--- src/rtl/receptor_pkg.sv ---
// Shared encodings and sizing helper for the multichannel serial receiver.
// Packet-layer states are visible on the debug port, so their values are fixed.
package receptor_pkg;

  typedef enum logic [2:0] {
    ESPERA_SYNC = 3'd0,
    DATOS       = 3'd1,
    CHECKSUM    = 3'd2
  } pkt_state_t;

  typedef enum logic [1:0] {
    B_IDLE  = 2'd0,
    B_START = 2'd1,
    B_DATA  = 2'd2,
    B_STOP  = 2'd3
  } byte_state_t;

  // Width needed to count up to clks_per_bit * bit_periods inclusive.
  function automatic int cnt_width(input int clks_per_bit, input int bit_periods);
    int max_count;
    max_count = clks_per_bit * bit_periods;
    return (max_count < 2) ? 1 : $clog2(max_count + 1);
  endfunction

endpackage

--- src/rtl/uart_rx_byte.sv ---
// Async-serial byte receiver: 2-flop sync, mid-bit start check, LSB-first sampling, stop check.
// byte_valid/byte_err pulse one cycle after the stop-bit sample; no backpressure, bytes are never held.
module uart_rx_byte
  import receptor_pkg::*;
#(
  parameter int CLKS_PER_BIT = 10,
  parameter int DATA_W       = 8
) (
  input  logic              clk,
  input  logic              rst,
  input  logic              rx,
  output logic [DATA_W-1:0] byte_out,
  output logic              byte_valid,
  output logic              byte_err,
  output logic              rx_idle
);

  localparam int CW = cnt_width(CLKS_PER_BIT, 1);
  localparam int BW = (DATA_W > 1) ? $clog2(DATA_W) : 1;
  localparam logic [CW-1:0] HALF_LAST = CW'(CLKS_PER_BIT / 2 - 1);
  localparam logic [CW-1:0] FULL_LAST = CW'(CLKS_PER_BIT - 1);
  localparam logic [BW-1:0] LAST_BIT  = BW'(DATA_W - 1);

  byte_state_t       st, st_next;
  logic              sync_a, rx_s;
  logic [CW-1:0]     cnt;
  logic [BW-1:0]     bit_idx;
  logic [DATA_W-1:0] shreg;
  logic [DATA_W:0]   sh_next;
  logic              tick;

  always_ff @(posedge clk or posedge rst) begin
    if (rst) begin
      sync_a <= 1'b1;
      rx_s   <= 1'b1;
    end else begin
      sync_a <= rx;
      rx_s   <= sync_a;
    end
  end

  // Start bit is checked half a bit in; data and stop are then sampled one full bit apart.
  assign tick = (st == B_START) ? (cnt == HALF_LAST)
              : ((st == B_DATA) || (st == B_STOP)) && (cnt == FULL_LAST);
  assign sh_next = {rx_s, shreg} >> 1;

  always_ff @(posedge clk or posedge rst) begin
    if (rst) st <= B_IDLE;
    else     st <= st_next;
  end

  always_comb begin
    st_next = st;
    case (st)
      B_IDLE:  if (!rx_s) st_next = B_START;
      B_START: if (tick) st_next = rx_s ? B_IDLE : B_DATA;
      B_DATA:  if (tick && (bit_idx == LAST_BIT)) st_next = B_STOP;
      B_STOP:  if (tick) st_next = B_IDLE;
      default: st_next = B_IDLE;
    endcase
  end

  always_comb begin
    rx_idle  = (st == B_IDLE);
    byte_out = shreg;
  end

  always_ff @(posedge clk or posedge rst) begin
    if (rst) begin
      cnt        <= '0;
      bit_idx    <= '0;
      shreg      <= '0;
      byte_valid <= 1'b0;
      byte_err   <= 1'b0;
    end else begin
      byte_valid <= 1'b0;
      byte_err   <= 1'b0;
      if (tick || (st == B_IDLE)) cnt <= '0;
      else                        cnt <= cnt + 1'b1;
      if (st == B_START) bit_idx <= '0;
      if ((st == B_DATA) && tick) begin
        shreg   <= sh_next[DATA_W-1:0];
        bit_idx <= bit_idx + 1'b1;
      end
      if ((st == B_STOP) && tick) begin
        byte_valid <= rx_s;
        byte_err   <= !rx_s;
      end
    end
  end

endmodule

--- src/rtl/receptor_serial_multicanal.sv ---
// Servo-link packet receiver: sync byte, NUM_CANALES data bytes, additive checksum; angulos update atomically.
// frame_valid/frame_error pulse 2 clk after the last stop-bit sample; the serial line cannot be stalled.
module receptor_serial_multicanal
  import receptor_pkg::*;
#(
  parameter int                CLKS_PER_BIT = 10,
  parameter int                DATA_W       = 8,
  parameter int                NUM_CANALES  = 4,
  parameter logic [DATA_W-1:0] SYNC_BYTE    = DATA_W'(8'hFF),
  parameter int                TIMEOUT_BITS = 20
) (
  input  logic                          clk,
  input  logic                          rst,
  input  logic                          canal_serial,
  output logic [NUM_CANALES*DATA_W-1:0] angulos,
  output logic                          frame_valid,
  output logic                          frame_error,
  output logic                          busy,
  output logic [2:0]                    state
);

  localparam int TO_W  = cnt_width(CLKS_PER_BIT, TIMEOUT_BITS);
  localparam int IDX_W = (NUM_CANALES > 1) ? $clog2(NUM_CANALES) : 1;
  localparam logic [TO_W-1:0]  TO_LAST  = TO_W'(TIMEOUT_BITS * CLKS_PER_BIT - 1);
  localparam logic [IDX_W-1:0] IDX_LAST = IDX_W'(NUM_CANALES - 1);

  pkt_state_t                              st, st_next;
  logic [DATA_W-1:0]                       rx_byte, sum;
  logic                                    byte_valid, byte_err, rx_idle;
  logic [NUM_CANALES-1:0][DATA_W-1:0]      shadow;
  logic [IDX_W-1:0]                        idx;
  logic [TO_W-1:0]                         to_cnt;
  logic                                    timeout, good_frame, bad_frame;

  uart_rx_byte #(
    .CLKS_PER_BIT(CLKS_PER_BIT),
    .DATA_W      (DATA_W)
  ) u_rx (
    .clk       (clk),
    .rst       (rst),
    .rx        (canal_serial),
    .byte_out  (rx_byte),
    .byte_valid(byte_valid),
    .byte_err  (byte_err),
    .rx_idle   (rx_idle)
  );

  assign timeout = (st != ESPERA_SYNC) && rx_idle && (to_cnt == TO_LAST);

  always_ff @(posedge clk or posedge rst) begin
    if (rst) st <= ESPERA_SYNC;
    else     st <= st_next;
  end

  always_comb begin
    st_next    = st;
    good_frame = 1'b0;
    bad_frame  = 1'b0;
    case (st)
      ESPERA_SYNC: if (byte_valid && (rx_byte == SYNC_BYTE)) st_next = DATOS;
      DATOS: begin
        if (byte_err || timeout) begin
          bad_frame = 1'b1;
          st_next   = ESPERA_SYNC;
        end else if (byte_valid && (idx == IDX_LAST)) begin
          st_next = CHECKSUM;
        end
      end
      CHECKSUM: begin
        if (byte_err || timeout) begin
          bad_frame = 1'b1;
          st_next   = ESPERA_SYNC;
        end else if (byte_valid) begin
          good_frame = (rx_byte == sum);
          bad_frame  = (rx_byte != sum);
          st_next    = ESPERA_SYNC;
        end
      end
      default: st_next = ESPERA_SYNC;
    endcase
  end

  always_comb begin
    busy  = !rx_idle || (st != ESPERA_SYNC);
    state = st;
  end

  // Data bytes land in shadow; angulos only ever change by a whole-packet copy.
  always_ff @(posedge clk or posedge rst) begin
    if (rst) begin
      angulos     <= '0;
      shadow      <= '0;
      sum         <= '0;
      idx         <= '0;
      to_cnt      <= '0;
      frame_valid <= 1'b0;
      frame_error <= 1'b0;
    end else begin
      frame_valid <= good_frame;
      frame_error <= bad_frame;
      if (good_frame) angulos <= shadow;
      if (st == ESPERA_SYNC) begin
        idx <= '0;
        sum <= '0;
      end else if ((st == DATOS) && byte_valid) begin
        shadow[idx] <= rx_byte;
        sum         <= sum + rx_byte;
        idx         <= idx + 1'b1;
      end
      if ((st == ESPERA_SYNC) || !rx_idle || timeout) to_cnt <= '0;
      else                                             to_cnt <= to_cnt + 1'b1;
    end
  end

endmodule
--- config.mk ---
export PLATFORM = asap7
export DESIGN_NAME = receptor_serial_multicanal
export DESIGN_NICKNAME = d
export VERILOG_FILES = /design/src/rtl/receptor_pkg.sv /design/src/rtl/uart_rx_byte.sv /design/src/rtl/receptor_serial_multicanal.sv
export SDC_FILE = /design/constraint.sdc
export NUM_CORES = 1
export LEC_CHECK = 0
export ABC_AREA = 1
export BUFFER_PORTS_ARGS = -buffer_cell BUFx2_ASAP7_75t_R
export CAP_MARGIN = 20
export CORE_MARGIN = 2
export CORE_UTILIZATION = 49
export CORNER = BC
export DETAILED_ROUTE_END_ITERATION = 6
export GPL_ROUTABILITY_DRIVEN = 0
export PLACE_DENSITY = 0.68
export SETUP_SLACK_MARGIN = 20.0
export SYNTH_ARGS = -nofsm -noshare
export SYNTH_HDL_FRONTEND = slang
export SYNTH_SLANG_ARGS = --single-unit
--- constraint.sdc ---
# times in ps, capacitances in fF
create_clock -name clk -period 430 [get_ports clk]
set_input_delay 86 -clock clk [delete_from_list [all_inputs] [get_ports clk]]
set_output_delay 86 -clock clk [all_outputs]
set_load 5 [all_outputs]
==> results.toml <==
[detailed_routing]
first_iter_violations = 92
wl_um = 1410
m3_length_um = 710
ant_nets = 0
vias = 5137
wl_per_cell_um = 1.68
drcViolationCount = 0
dr_wl_m4_um = 92
dr.pass1.iters = 4
wl_m2_um = 578
viasPerCell = 6.13

[logic_synthesis]
yosysTopAreaCellShare = 0.464
yosysWarnings = 1
synth_top_cell_by_area = "DFFASRHQNx1"
synth.area.top_cells = "DFFASRHQNx1 46%, OAI21x1 7.3%, NOR2x1 6.6%, NAND3x1 6.1%, INVx1 5.9%"
ys_ff_latch = 107
avgSynthCellArea_um2 = 0.145
synth-seq-area-share = 0.464
synth_area_um2 = 87.4
synth_cells = 603
ys_types = 35

[clocking]
cts.sinks = 107
h-tree-depth = 3
postCtsHoldBufs = 0
max-clock-path-buffers = 2
cts-resized-gates = 0
clk_latency_ps = 50
cts_made_buffers = 9
cts_setup_buffers = 0
clk_pin_slew_ps = 22
cts_tree = "built"
cts-root-buf = "BUFx4"

[power]
power_mw = 0.568
p_leak_nw = 45.2
swShare = 0.386
comb_power_share = 0.194
pwr-share-seq = 0.423
p_per_area_nw_per_um2 = 5840
power_frac_clock = 0.383
ir_drop_v = 0.00190
p_sw_mw = 0.219
p_int_mw = 0.349

[place]
dp_slack_ps = 131
io_buffers = 39
post-dp-hpwl_um = 1050

[critical_path]
endpoint_kind = "flop"
cp_num_buf_inv = 2
required_ps = 467
slowest_stage = "DFFASRHQNx1"
cp_max_fo = 32
slowest_delay_ps = 57
cp.arrival_ps = 346
path_cells = "INVx1 > NAND2x1 > NOR2x2 > NAND2x1 > OAI21x1 > NOR2x2 > INVx5 > OAI21x1 > NAND2x2"
cp-start-kind = "flop"
critPathKind = "flop to flop"
crit_family = "simple AND/OR/NAND/NOR gates"

[outcome]
status = "finished, final reports clean"

[sta]
fmax_ghz = 3.24
setup_tns_ps = 0
tightestPinTransition_ps = 197
hold_viol_final = 0
post-route-min-period_ps = 309
fin_hold_ws_ps = 31.3
setup_viol = 0
maxSlewViolCount = 0
rsz0062_at_grt = "false"
setup_slack_ps = 121
slew_headroom = 0.384
clock_skew_ps = 3.29
post-route-period-util = 0.719

[floorplanning]
start_util = 0.508
die_area_um2 = 301
die_h_um = 17.4
core_um2 = 172
ios = 41
die_w_um = 17.4
fp-row-count = 48

[grt]
grt_pass1_vias = 4788
grt.total_usage = 0.0593
grt_pass1_wl_um = 2360
grt_max_degree = 54
overflow = 0

[cells_and_area]
fillers = 913
antennaDiodeCount = 0
area_delta_synth_final_pct = 11.3
nets = 742
drive_gt1_frac = 0.186

[run]
drv_cap = 0

[worst_hold_path]
hp-class = "flop to flop"
[synthesized netlist by cell type]
library cell and instances:
NAND2x1 30, NAND2x2 33, INVx1 118, AND2x2 18, OAI21x1 55, NOR3x1 2, TIEHIx1 1, AO31x2 1
OR2x2 1, XNOR2x1 1, INVx3 3, AO32x1 2, AO21x1 46, OA21x2 2, INVx2 5, AND3x1 16
NAND3x1 33, OAI22x1 5, BUFx4f 3, FAx1 1, NOR2x1 66, DFFASRHQNx1 107, BUFx2 3, BUFx3 15
XOR2x2 7, AND4x1 1, BUFx6f 1, BUFx12f 3, INVx5 1, XNOR2x2 4, OR4x1 4, AOI21x1 9
TIELOx1 1, NOR2x2 4, AOI22x1 1
[per-stage QoR]
stage,util,cell area (um^2),std cells
floorplan,-,92.0,709
global placement,0.553,95.3,823
detailed placement,0.553,95.3,823
CTS,0.565,97.2,838
global route,0.565,97.2,838
finish,0.565,97.2,838
[logic make-up (layout without fill, tap and decap cells)]
kind of cell | after synthesis | count (layout) | share of synthesized area
other | 2 | 108 | 0.00100
DFF | 107 | 107 | 0.464
adders and majority gates | 1 | 1 | 0.00234
xor gates and xnor gates | 12 | 12 | 0.0222
buffers and inverters | 152 | 185 | 0.0983
AOI/OAI and AO/OA | 121 | 121 | 0.149
and+or+nand+nor | 208 | 208 | 0.263
[sequential cells by signal, indices dropped and copies added, names as in the netlist]
register and count:
state 2, sum 8, u_rx.cnt 4, angulos 32
u_rx.byte_valid 1, u_rx.bit_idx 3, u_rx.byte_err 1, u_rx.st 2
shadow 32, frame_valid 1, frame_error 1, idx 2
to_cnt 8, u_rx.rx_s 1, u_rx.byte_out 8, u_rx.sync_a 1
[routing by layer]
layer  GRT usage  part of all wire
M3         0.119              0.50
M7             0                 0
M6             0                 0
M2         0.141              0.41
M4        0.0158             0.065
M5        0.0125             0.018
[power groups by stage]
stage | combinational, mW | sequential (mW) | clock [mW]
finish | 0.110 | 0.240 | 0.217
global route | 0.116 | 0.241 | 0.233
CTS | 0.110 | 0.240 | 0.220
detailed placement | 0.110 | 0.248 | 0
global placement | 0.109 | 0.247 | 0
floorplan | 0.111 | 0.241 | 0
[final timing paths]
check                                            from                 endpoint  slack, ps  cells past startpoint
worst max-delay path              to_cnt[2]$_DFF_PP0_  angulos[24]$_DFFE_PP0P_        121                      9
worst min-delay path            u_rx.sync_a$_DFF_PP1_      u_rx.rx_s$_DFF_PP1_         31                      1
worst max register to register    to_cnt[2]$_DFF_PP0_  angulos[24]$_DFFE_PP0P_        121                      9
worst min register to register  u_rx.sync_a$_DFF_PP1_      u_rx.rx_s$_DFF_PP1_         31                      1
max in group asynchronous                         rst   shadow[25]$_DFFE_PP0P_        259                      3
min in group asynchronous                         rst      to_cnt[0]$_DFF_PP0_         66                      2
[worst reg2reg max path, delay by kind of cell (launching register included)]
family / cells / stage delay [ps]
buffers and inverters: 2 / 75
AND/OR/NAND/NOR: 5 / 98
flip-flops: 1 / 57
AO/OA/AOI/OAI: 2 / 66
[final cells by class]
type,instances,area (um^2),area share
repair buffers,43,3.25,0.0334
inverters,127,5.79,0.0595
clock inverters,4,0.583,0.00600
well taps,96,2.80,0.0288
flip-flops and latches,107,40.6,0.417
multi-input cells,342,38.2,0.392
tie cells,108,4.72,0.0486
clock buffers,11,1.39,0.0142
[cell usage in the layout (no fill, tap or decap), types with 2 or more instances in the layout]
cell type,count
INVx2,6
OA21x2,2
INVx5,2
INVx3,4
NAND3x1,33
TIEHIx1,107
NOR3x1,2
OR4x1,4
INVx1,117
XNOR2x2,4
NAND2x2,33
AND2x2,18
XOR2x2,7
BUFx12,2
OAI22x1,5
NAND2x1,30
AO21x1,46
AOI21x1,9
AO32x1,2
NOR2x2,4
BUFx2,39
NOR2x1,66
OAI21x1,55
BUFx3,3
BUFx4,9
DFFASRHQNx1,107
AND3x1,16
No activity file was read; power rests on OpenSTA's default activity.
